===== config.mk =====
export PLATFORM = asap7
export DESIGN_NAME = hazard_control_unit_flat
export DESIGN_NICKNAME = d
export VERILOG_FILES = /design/src/rtl/hazard_control_unit_if.sv /design/src/rtl/hazard_control_unit.sv /design/src/flat_wrapper.sv
export SDC_FILE = /design/constraint.sdc
export NUM_CORES = 1
export LEC_CHECK = 0
export BUFFER_PORTS_ARGS = -buffer_cell BUFx2_ASAP7_75t_R
export CORE_UTILIZATION = 40
export CORNER = TC
export CTS_CLUSTER_SIZE = 28
export DETAILED_ROUTE_END_ITERATION = 10
export MAX_ROUTING_LAYER = M5
export PLACE_DENSITY = 0.84
export SYNTH_ARGS = -nofsm -noshare
export SYNTH_HDL_FRONTEND = slang
export SYNTH_SLANG_ARGS = --single-unit
export TNS_END_PERCENT = 100

===== constraint.sdc =====
# times in ps, capacitances in fF
create_clock -name clk -period 715 [get_ports clk]
set_clock_uncertainty 10 [all_clocks]
set_input_delay 178.75 -clock clk [delete_from_list [all_inputs] [get_ports clk]]
set_output_delay 178.75 -clock clk [all_outputs]
set_load 1 [all_outputs]

===== src/rtl/hazard_control_unit_if.sv =====
// hazard_control_unit_if: ID/EX/MEM hazard inputs and pipeline-control outputs of the hazard unit
interface hazard_control_unit_if;
    logic [4:0]  D_rs;
    logic [4:0]  D_rt;
    logic        D_useRt;
    logic        D_isBranch;
    logic        D_branchTaken;
    logic        D_mduUse;
    logic [4:0]  X_writeReg;
    logic        X_regWrite;
    logic        X_memRead;
    logic [4:0]  M_writeReg;
    logic        M_memRead;
    logic        X_mduStart;
    logic        pc_en;
    logic        ifid_en;
    logic        ifid_flush;
    logic        idex_bubble;
    logic        mdu_busy;
    logic [31:0] stall_cycles;

    modport master (
        output D_rs, D_rt, D_useRt, D_isBranch, D_branchTaken, D_mduUse,
        output X_writeReg, X_regWrite, X_memRead, M_writeReg, M_memRead, X_mduStart,
        input  pc_en, ifid_en, ifid_flush, idex_bubble, mdu_busy, stall_cycles
    );

    modport slave (
        input  D_rs, D_rt, D_useRt, D_isBranch, D_branchTaken, D_mduUse,
        input  X_writeReg, X_regWrite, X_memRead, M_writeReg, M_memRead, X_mduStart,
        output pc_en, ifid_en, ifid_flush, idex_bubble, mdu_busy, stall_cycles
    );
endinterface


===== src/rtl/hazard_control_unit.sv =====
// hazard_control_unit: load-use/branch/MDU stall and flush control; HAZ_PERF_CNT_EN builds the stall counter
module hazard_control_unit #(
    parameter int MDU_LAT = 4
) (
    input logic             clk,
    input logic             rst,
    hazard_control_unit_if.slave hif
);
    localparam int CW = $clog2(MDU_LAT) + 1;

    typedef enum logic {IDLE, BUSY} state_t;

    state_t        state, state_nx;
    logic [CW-1:0] cnt, cnt_nx;
    logic          match_x, match_m, h1, h2, h3, h4, stall;

    assign match_x = hif.X_writeReg != '0 &&
                     (hif.X_writeReg == hif.D_rs || (hif.D_useRt && hif.X_writeReg == hif.D_rt));
    assign match_m = hif.M_writeReg != '0 &&
                     (hif.M_writeReg == hif.D_rs || (hif.D_useRt && hif.M_writeReg == hif.D_rt));

    assign h1    = hif.X_memRead && match_x;
    assign h2    = hif.D_isBranch && hif.X_regWrite && !hif.X_memRead && match_x;
    assign h3    = hif.D_isBranch && hif.M_memRead && match_m;
    assign h4    = hif.D_mduUse && (hif.mdu_busy || hif.X_mduStart);
    assign stall = h1 || h2 || h3 || h4;

    assign hif.pc_en       = !rst && !stall;
    assign hif.ifid_en     = !rst && !stall;
    assign hif.idex_bubble = rst || stall;
    // A stalled branch compared stale operands, so its outcome must not flush.
    assign hif.ifid_flush  = !rst && hif.D_isBranch && hif.D_branchTaken && !stall;
    assign hif.mdu_busy    = state == BUSY;

    always_ff @(posedge clk or posedge rst) begin
        if (rst) begin
            state <= IDLE;
            cnt   <= '0;
        end else begin
            state <= state_nx;
            cnt   <= cnt_nx;
        end
    end

    always_comb begin
        state_nx = state;
        cnt_nx   = cnt;
        if (state == IDLE) begin
            state_nx = hif.X_mduStart ? BUSY : IDLE;
            cnt_nx   = hif.X_mduStart ? CW'(MDU_LAT - 1) : cnt;
        end else begin
            state_nx = cnt == '0 ? IDLE : BUSY;
            cnt_nx   = cnt == '0 ? cnt : cnt - 1'b1;
        end
    end

`ifdef HAZ_PERF_CNT_EN
    logic [31:0] perf;

    always_ff @(posedge clk or posedge rst) begin
        if (rst)
            perf <= '0;
        else if (stall && perf != 32'hFFFF_FFFF)
            perf <= perf + 32'd1;
    end

    assign hif.stall_cycles = perf;
`else
    assign hif.stall_cycles = '0;
`endif
endmodule


===== src/flat_wrapper.sv =====
// flat-port wrapper written by rule: the top's interface ports become plain ports
module hazard_control_unit_flat 
#(
    parameter int MDU_LAT = 4
)
  (clk, rst, hif_D_rs, hif_D_rt, hif_D_useRt, hif_D_isBranch, hif_D_branchTaken, hif_D_mduUse, hif_X_writeReg, hif_X_regWrite, hif_X_memRead, hif_M_writeReg, hif_M_memRead, hif_X_mduStart, hif_pc_en, hif_ifid_en, hif_ifid_flush, hif_idex_bubble, hif_mdu_busy, hif_stall_cycles);
  hazard_control_unit_if hif_i ();
  input logic clk;
  input logic rst;
  input wire logic [$bits(hif_i.D_rs)-1:0] hif_D_rs;
  input wire logic [$bits(hif_i.D_rt)-1:0] hif_D_rt;
  input wire logic [$bits(hif_i.D_useRt)-1:0] hif_D_useRt;
  input wire logic [$bits(hif_i.D_isBranch)-1:0] hif_D_isBranch;
  input wire logic [$bits(hif_i.D_branchTaken)-1:0] hif_D_branchTaken;
  input wire logic [$bits(hif_i.D_mduUse)-1:0] hif_D_mduUse;
  input wire logic [$bits(hif_i.X_writeReg)-1:0] hif_X_writeReg;
  input wire logic [$bits(hif_i.X_regWrite)-1:0] hif_X_regWrite;
  input wire logic [$bits(hif_i.X_memRead)-1:0] hif_X_memRead;
  input wire logic [$bits(hif_i.M_writeReg)-1:0] hif_M_writeReg;
  input wire logic [$bits(hif_i.M_memRead)-1:0] hif_M_memRead;
  input wire logic [$bits(hif_i.X_mduStart)-1:0] hif_X_mduStart;
  output wire logic [$bits(hif_i.pc_en)-1:0] hif_pc_en;
  output wire logic [$bits(hif_i.ifid_en)-1:0] hif_ifid_en;
  output wire logic [$bits(hif_i.ifid_flush)-1:0] hif_ifid_flush;
  output wire logic [$bits(hif_i.idex_bubble)-1:0] hif_idex_bubble;
  output wire logic [$bits(hif_i.mdu_busy)-1:0] hif_mdu_busy;
  output wire logic [$bits(hif_i.stall_cycles)-1:0] hif_stall_cycles;
  assign hif_i.D_rs = hif_D_rs;
  assign hif_i.D_rt = hif_D_rt;
  assign hif_i.D_useRt = hif_D_useRt;
  assign hif_i.D_isBranch = hif_D_isBranch;
  assign hif_i.D_branchTaken = hif_D_branchTaken;
  assign hif_i.D_mduUse = hif_D_mduUse;
  assign hif_i.X_writeReg = hif_X_writeReg;
  assign hif_i.X_regWrite = hif_X_regWrite;
  assign hif_i.X_memRead = hif_X_memRead;
  assign hif_i.M_writeReg = hif_M_writeReg;
  assign hif_i.M_memRead = hif_M_memRead;
  assign hif_i.X_mduStart = hif_X_mduStart;
  assign hif_pc_en = hif_i.pc_en;
  assign hif_ifid_en = hif_i.ifid_en;
  assign hif_ifid_flush = hif_i.ifid_flush;
  assign hif_idex_bubble = hif_i.idex_bubble;
  assign hif_mdu_busy = hif_i.mdu_busy;
  assign hif_stall_cycles = hif_i.stall_cycles;
  hazard_control_unit #(.MDU_LAT(MDU_LAT)) u_core (.clk(clk), .rst(rst), .hif(hif_i));
endmodule

==> results of run 1 <==
critical path: cells and delay by family:
| family | cells | cell delay [ps] |
|---|---|---|
| buffers and inverters | 2 | 39 |
| AND/OR/NAND/NOR | 2 | 71 |
| XOR/XNOR | 1 | 24 |
| AO/OA/AOI/OAI | 2 | 49 |
layout make-up:
class / count / area share
clock buffer: 3 / 0.01669
multi-input combinational: 46 / 0.4605
tie: 36 / 0.1201
tap: 36 / 0.08009
timing repair buffer: 34 / 0.1891
sequential: 4 / 0.1157
inverter: 5 / 0.01780
Yosys cell counts, drive strengths merged:
cell and number:
XNOR2 20, OR4 1, INV 5, TIELO 1, BUF 33, AOI21 3
AND3 2, AOI221 1, AND5 2, AND2 2, OR5 1, AND4 3
TIEHI 1, OA21 3, DFFASRHQN 4, NAND2 1, AO21 7
layer usage:
layer | part of all wire | GRT usage | wire length, µm | vias to the layer above
M5 | 0.094 | 0.03157 | 21 | 0
M4 | 0.13 | 0.03673 | 30 | 33
M1 | - | - | - | 297
M6 | 0 | - | 0 | 0
M3 | 0.47 | 0.1078 | 105 | 82
M2 | 0.30 | 0.09269 | 67 | 368
M7 | 0 | - | 0 | -
sequential cells by signal (all words and copies together), names as in the netlist:
register and flops:
u_core.hif.mdu_busy 1, u_core.cnt 3
metrics by stage:
stage                       util  std cells  worst slack, ps
after floorplan                -        124            204.8
final                     0.5370        164            164.3
after global routing      0.5370        164            158.5
after global placement    0.5281        161            165.5
after detailed placement  0.5281        161            163.1
after CTS                 0.5370        164            162.8
cells in the final DEF (no fill, tap or decap), drive strengths merged:
cell type  count
AND4           3
AND3           2
AOI21          3
OA21           3
NAND2          1
DFFASRHQN      4
OR5            1
AOI221         1
AO21           7
BUF           37
TIEHI          4
OR4            1
TIELO         32
AND5           2
AND2           2
XNOR2         20
INV            5
final timing paths:
path                                          start                   to  slack, ps  cells past startpoint
max in group asynchronous                       rst  u_core.hif.mdu_busy        541                      2
worst min register to register        u_core.cnt[2]        u_core.cnt[2]         46                      1
min in group asynchronous                       rst        u_core.cnt[2]        140                      2
worst min-delay path                  u_core.cnt[2]        u_core.cnt[2]         46                      1
worst max register to register  u_core.hif.mdu_busy        u_core.cnt[0]        495                      5
worst max-delay path              hif_M_writeReg[2]       hif_ifid_flush        164                      7
kinds of logic after synthesis:
group,Yosys count,synth area share
DFF,4,0.1475
xor gates and xnor gates,20,0.3220
other,2,0.008511
buffers and inverters,38,0.2567
and+or+nand+nor,12,0.1206
AOI/OAI and AO/OA,14,0.1447
report_power, final:
part,switching (mW),internal (mW)
combinational,0.0106,0.0141
clock,0.00254,0.00421
sequential,0.00426,0.00997
==> summary.txt, run 1 <==
Outcome
  • Run status: complete, no violations

Layout
  • Final Instance Area: 13.11 µm²
  • ANT cells: 0
  • Syn-to-layout area delta: 27.52%
  • Register Area: about 1.5 µm²
  • Share of cells above drive strength 1: 0.4688
  • Final #Nets: 160
  • Multi-input gate area: 6.036 µm²
  • Fillers: between 150 and 200

Routing
  • Final WL: roughly 220 µm
  • DRC Markers: 0
  • Routed Antenna Nets: 0
  • DR iter-0 viols: 0
  • DR pass1 iterations: 1
  • Routed wire per std cell: 1.366 µm
  • Vias: 780
  • DR vias/cell: 4.756

STA
  • Setup TNS: 0 ps
  • Final Hold Viols: 0
  • # setup viols final: 0
  • Fmax: roughly 1.8 GHz
  • Fin crit period: 550.8 ps
  • Slew @ Worst Pin: just over 60 ps
  • Final Cycle Share: 0.7703
  • Final-report max-slew violation count: 0
  • RSZ-0062 raised after global routing: no
  • Worst Hold Margin: 46.30 ps
  • Rel. slew slack: 0.8064

Global route
  • Grt total ovfl: 0
  • Tot GR Track Use: 0.07085
  • Vias in the first global route: 845
  • First-pass GRT wire length: 349 µm
  • Pin count of the biggest net entering global routing: 7

Critical path
  • CP cell instances: BUFx2, XNOR2x1, AND5x1, AO21x2, AOI221x1, AND3x2, BUFx2
  • Crit path required time: 526 ps
  • Setup crit end kind: output port
  • Worst path most repeated cell: BUFx2
  • Startpoint types: input pin
  • Critical path type: in -> out
  • Slowest CP cell: AND5x1
  • Crit-path max FO: 4
  • CP peak stage delay: 41 ps
  • Crit path DAT: 362 ps

Clock network
  • CTS sink count: 4
  • TritonCTS clock tree: done
  • Number of buffers created by CTS: 3
  • Htree depth: 1
  • Clock buffer depth: 2
  • Postcts setup bufs: 0
  • Clock latency on the worst-skew pair: around 34 ps
  • CTS root buf: BUFx2
  • Post-CTS Resized: 0
  • Cts hold-fix bufs: 0
  • Worst-path clk slew: a little over 10 ps

Die
  • Chip height: ~7.1 µm
  • Die span in x: 7.069 µm
  • Initial Util: 0.4211
  • Core Area: 24.41 µm²
  • # IOs: 67
  • Die area: approximately 50 µm²
  • Cell Rows: 18

Place
  • Dpl hpwl: 217.4 µm
  • GPL Wtd Cong: about 0.56
  • Post-DP Area: 12.89 µm²
  • Port bufs: 34

Power and ir drop
  • Tot Pwr: 0.04576 mW
  • Leak pwr: 8.101 nW
  • Peak VDD IR: 0.001604 V
  • Pwr Density: 3491 nW/µm²

Logic synthesis
  • Ys Warns: 1
  • Top cells by area, synth: BUFx2, XNOR2x2, DFFASRHQNx1
  • Synth Instances: 90
  • Synth Register Bits: 4
  • Post-synth top area cell: BUFx2
  • Seq/Total Area, Yosys: 0.1475
  • Yosys cell types: 20
  • Yosys top cell area share: 0.2340
  • Syn_area_per_cell: 0.1142 µm²
  • Synth Cell Area: 10.28 µm²

Hold path
  • Min-Delay Path Class: reg -> reg

Run
  • MaxCap Viol Count: 0
Note: power is estimated with default switching activity, not from simulation.
==> run 2: changes to the inputs <==
ABC_AREA = 1   (was not set)
PLACE_DENSITY = 0.81   (was 0.84)
clock period = 580 ps   (was 715 ps; I/O delays follow)
==> summary.txt, run 2 <==
Logic synthesis
  • Top cells by area, synth: XNOR2x1, BUFx2, DFFASRHQNx1
  • Top cells by count, synth: BUFx2, XNOR2x1, NAND2x1
  • Synth Flop Type: DFFASRHQNx1
  • Synth Register Bits: 4
  • Syn_area_per_cell: 0.1154 µm²
  • Yosys cell types: 26
  • Post-synth top area cell: XNOR2x1
  • Ys Warns: 1
  • Synth Instances: 102
  • Synth Cell Area: 11.77 µm²
  • Post-synth ARST share: 1.000
  • Top-count cell post-synth: BUFx2
  • Seq/Total Area, Yosys: 0.1289
  • Yosys top cell area share: 0.2825

Global route
  • First-pass GRT wire length: a little under 400 µm
  • Pin count of the biggest net entering global routing: 5
  • Grt total ovfl: 0
  • Vias in the first global route: 934
  • Tot GR Track Use: 0.06893

Power and ir drop
  • Peak VDD IR: 0.002800 V
  • Tot Pwr: 0.05956 mW
  • Pwr Density: between 4000 and 5000 nW/µm²
  • Leak pwr: 9.169 nW

Clock network
  • Clock buffer depth: 2
  • CTS root buf: BUFx2
  • Htree depth: 1
  • Number of buffers created by CTS: 3
  • Cts hold-fix bufs: 0
  • Postcts setup bufs: 0
  • TritonCTS clock tree: done
  • Clock latency on the worst-skew pair: 33 ps
  • Post-CTS Resized: 0
  • Worst-path clk slew: about 8.9 ps
  • CTS sink count: 4

Hold path
  • Min-Delay Path Class: reg -> reg
  • HP Start: u_core.cnt[2]
  • Hold Path Sink: u_core.cnt[2]
  • Hold depth: 1

Routing
  • DRC Markers: 0
  • Routed Antenna Nets: 0
  • DR pass1 iterations: 2
  • DR iter-0 viols: 5
  • Routed wire per std cell: 1.287 µm
  • Final WL: 229 µm
  • DR WL M4: 20 µm
  • M2 WL: between 70 and 80 µm
  • Vias: approximately 790
  • Detail Route M3 WL: 106 µm
  • DR vias/cell: 4.455

Die
  • Die area: approximately 55 µm²
  • Chip height: 7.423 µm
  • # IOs: 67
  • Initial Util: 0.4290
  • Die span in x: 7.423 µm
  • Cell Rows: 19
  • Core Area: 27.43 µm²

STA
  • Setup TNS: 0 ps
  • Fmax: 2.180 GHz
  • Final Cycle Share: 0.7908
  • Final Hold Viols: 0
  • Slew @ Worst Pin: 41.72 ps
  • # setup viols final: 0
  • Fin crit period: 458.7 ps
  • RSZ-0062 raised after global routing: no
  • Final-report max-slew violation count: 0
  • Rel. slew slack: 0.8696

Place
  • Dpl cells: ~180
  • Port bufs: 34
  • Dpl hpwl: ~230 µm
  • GPL Wtd Cong: 0.5475

Layout
  • Syn-to-layout area delta: 24.54%
  • Share of cells above drive strength 1: 0.3714
  • Most frequent cells in the layout: BUFx2, TIELOx1, XNOR2x1
  • Final #Nets: around 170
  • Max reg flops: 3
  • Most flop-heavy register: u_core.cnt
  • Commonest non-fill, non-tap cell in the layout: BUFx2
  • Fin cells: 178
  • ANT cells: 0

Critical path
  • RR Endpoint: u_core.cnt[1]
  • Worst path most repeated cell: BUFx2
  • CP cell instances: BUFx2, XNOR2x1, NAND2x1, OR3x1, AOI21x1, NOR2x2, INVx4, BUFx2
  • Crit path required time: 425 ps
  • Crit-path max FO: 3
  • Worst R2R Setup Slack: 368 ps
  • Critical path type: in -> out
  • Crit path DAT: 304 ps
  • Register-to-Register Path Depth: 5
  • Startpoint types: input pin
  • Worst Path Buf+Inv: 3
  • Cell family with most CP delay: simple AND/OR/NAND/NOR gates
  • CP peak stage delay: a little over 30 ps
  • Worst R2R Start: u_core.hif.mdu_busy
  • Slowest CP cell: OR3x1
  • Setup crit end kind: output port

Outcome
  • Run status: complete, no violations

Run
  • MaxCap Viol Count: 0
==> run 2: worst max-delay path by stage <==
stage / from / to / slack, ps / cells past startpoint
after global routing: hif_M_writeReg[4] / hif_idex_bubble / 113 / 9
after global placement: hif_X_writeReg[2] / hif_idex_bubble / 122 / 8
after CTS: hif_M_writeReg[0] / hif_idex_bubble / 120 / 9
after floorplan: hif_X_writeReg[2] / hif_pc_en / 154 / 6
after detailed placement: hif_M_writeReg[0] / hif_idex_bubble / 120 / 9
final: hif_X_writeReg[2] / hif_idex_bubble / 121 / 8
==> run 2: through the flow <==
stage | instance area [µm²] | utilization | setup WS [ps] | hold slack [ps]
floorplan | 13.25 | - | 153.7 | 45.80
global placement | 14.43 | 0.5263 | 121.8 | 47.52
detailed placement | 14.43 | 0.5263 | 120.2 | 51.48
CTS | 14.65 | 0.5343 | 119.9 | 51.27
global route | 14.65 | 0.5343 | 112.7 | 52.99
finish | 14.65 | 0.5343 | 121.3 | 50.84
==> run 2: per-layer routing <==
| metal | vias to the layer above | global-route usage | share of wire |
|---|---|---|---|
| M1 | 296 | - | - |
| M2 | 387 | 0.1051 | 0.33 |
| M3 | 74 | 0.1061 | 0.46 |
| M4 | 36 | 0.01014 | 0.087 |
| M5 | 0 | 0.03843 | 0.10 |
| M6 | 0 | - | 0 |
| M7 | - | - | 0 |
==> run 2: kinds of logic after synthesis <==
kind of cell | synth area share
flops | 0.1289
other cells | 0.007435
compound gates | 0.1078
xor+xnor | 0.2962
simple gates | 0.2268
buf+inv | 0.2330
==> run 2: worst reg2reg max path, stage by stage, from the launching register on <==
cell and delay, ps:
DFFASRHQNx1 69, INVx3 19, OR2x6 26, OA21x2 23, OA21x2 23, OA22x2 23
==> run 2: power by group <==
| group | leakage (nW) | switching (mW) | total [mW] | internal [mW] |
|---|---|---|---|---|
| registers | 0.703 | 0.00298 | 0.0151 | 0.0121 |
| logic | 8.26 | 0.0178 | 0.0364 | 0.0186 |
| clock network | 0.205 | 0.00288 | 0.00806 | 0.00518 |
| total | 9.17 | 0.0237 | 0.0596 | 0.0359 |
==> run 2: area by class of cell <==
| type | count | area, µm² |
|---|---|---|
| well taps | 38 | 1.108 |
| tie cells | 36 | 1.575 |
| fillers | 173 | 12.77 |
| repair buffers | 34 | 2.479 |
| multi-input cells | 57 | 7.421 |
| clock buffers | 3 | 0.2187 |
| flip-flops and latches | 4 | 1.516 |
| inverters | 6 | 0.3353 |
==> run 3: changes to the inputs <==
ABC_AREA = 0   (was 1)
CORE_UTILIZATION = 36   (was 40)
PLACE_DENSITY = 0.8   (was 0.81)
clock period = 420 ps   (was 580 ps; I/O delays follow)
==> summary.txt, run 3 (same netlist as run 1, synthesis figures left out) <==
STA
  • Setup TNS: 0 ps
  • Rel. slew slack: 0.8156
  • # setup viols final: 0
  • Final Cycle Share: 0.9392
  • Final Hold Viols: 0
  • Fin crit period: between 300 and 400 ps
  • RSZ-0062 raised after global routing: no
  • Final-report max-slew violation count: 0
  • Worst Slack Setup Final: 25.52 ps
  • Slew @ Worst Pin: 59.01 ps
  • Fmax: 2.535 GHz
  • Worst Hold Margin: 46.92 ps

Global route
  • Grt total ovfl: 0
  • Tot GR Track Use: 0.06929
  • Vias in the first global route: 880
  • First-pass GRT wire length: 350 µm
  • Pin count of the biggest net entering global routing: 7

Critical path
  • Startpoint types: input pin
  • Crit path DAT: 279 ps
  • Worst R2R Start: u_core.hif.mdu_busy
  • Worst R2R Setup Slack: 200 ps
  • Setup crit end kind: output port
  • RR Endpoint: u_core.cnt[0]
  • Crit-path max FO: 3
  • Crit path required time: 305 ps
  • Critical path type: in -> out
  • Register-to-Register Path Depth: 5

Clock network
  • CTS root buf: BUFx2
  • Post-CTS Resized: 0
  • Clock latency on the worst-skew pair: 34 ps
  • Postcts setup bufs: 0
  • Number of buffers created by CTS: 3
  • TritonCTS clock tree: done
  • Worst-path clk slew: 10 ps
  • Cts hold-fix bufs: 0
  • Htree depth: 1
  • CTS sink count: 4
  • Clock buffer depth: 2

Routing
  • Routed wire per std cell: 1.359 µm
  • Routed Antenna Nets: 0
  • DR vias/cell: 4.796
  • Vias: between 800 and 900
  • DR iter-0 viols: 0
  • DR pass1 iterations: 1
  • Final WL: 227 µm
  • DRC Markers: 0

Die
  • Die span in x: 7.343 µm
  • Initial Util: 0.3786
  • Chip height: 7.343 µm
  • Die area: 53.92 µm²
  • Cell Rows: 19
  • # IOs: 67
  • Core Area: around 27 µm²

Run
  • MaxCap Viol Count: 0

Place
  • Dpl cells: 164
  • GPL Wtd Cong: 0.5396
  • Pre-CTS setup slack: 25.79 ps
  • Dpl hpwl: around 220 µm
  • Port bufs: 34

Layout
  • Most flop-heavy register: u_core.cnt
  • Commonest non-fill, non-tap cell in the layout: BUFx2
  • Fin util: 0.4882
  • Most frequent cells in the layout: BUFx2, TIELOx1, XNOR2x2
  • Fin cells: 167
  • Syn-to-layout area delta: 28.93%
  • Final #Nets: roughly 160
  • ANT cells: 0
  • Max reg flops: 3
  • Share of cells above drive strength 1: 0.4729

Power and ir drop
  • Pwr Density: just under 6000 nW/µm²
  • Proportion of power drawn by the clock network: 0.146
  • Sequential cell fraction of total power: 0.305
  • Pint: around 0.05 mW
  • Peak VDD IR: 0.002764 V
  • Sw Share: 0.3802
  • Leak pwr: 8.222 nW
  • P_sw: 0.02981 mW
  • Comb pwr share: 0.549

Outcome
  • Run status: complete, no violations

Hold path
  • HP Start: u_core.cnt[2]
  • Min-Delay Path Class: reg -> reg
  • Hold Path Sink: u_core.cnt[2]
  • Hold depth: 1
run 3: critical path: stages:
cell,delay [ps]
BUFx2,21
XNOR2x2,30
AND4x1,31
AO21x2,21
AOI221x1,21
BUFx3,27
INVx2,7
BUFx2,17
run 3: stage by stage:
stage / cell area, µm² / power [mW]
floorplan: 11.77 / 0.05904
global placement: 13.03 / 0.06615
detailed placement: 13.03 / 0.06707
CTS: 13.25 / 0.07888
global route: 13.25 / 0.08223
finish: 13.25 / 0.07843
run 3: area by class of cell:
class                   count  area, µm²
inverters                   5     0.2333
multi-input cells          46      6.036
tie cells                  36      1.575
flip-flops and latches      4      1.516
repair buffers             35      2.566
well taps                  38      1.108
fillers                   177      13.89
clock buffers               3     0.2187
run 3: layer usage:
layer / vias to the layer above / routed length, µm / global-route usage
M1: 300 / - / -
M2: 372 / 65 / 0.08188
M3: 90 / 96 / 0.09982
M4: 39 / 30 / 0.03543
M5: 0 / 34 / 0.04856
M6: 0 / 0 / -
M7: - / 0 / -
run 3: power groups by stage:
stage	clock (mW)	combinational, mW	sequential (mW)
finish	0.0114	0.0431	0.0239
global route	0.0125	0.0452	0.0245
CTS	0.0118	0.0432	0.0239
detailed placement	0	0.0430	0.0240
global placement	0	0.0424	0.0238
floorplan	0	0.0357	0.0233
run 3: worst max path at each step:
stage,from,to,cells after the start
finish,hif_M_writeReg[4],hif_idex_bubble,8
detailed placement,hif_D_rs[1],hif_idex_bubble,8
global route,hif_M_writeReg[0],hif_idex_bubble,8
global placement,hif_M_writeReg[3],hif_idex_bubble,8
CTS,hif_D_rs[1],hif_idex_bubble,8
floorplan,hif_M_writeReg[0],hif_pc_en,5
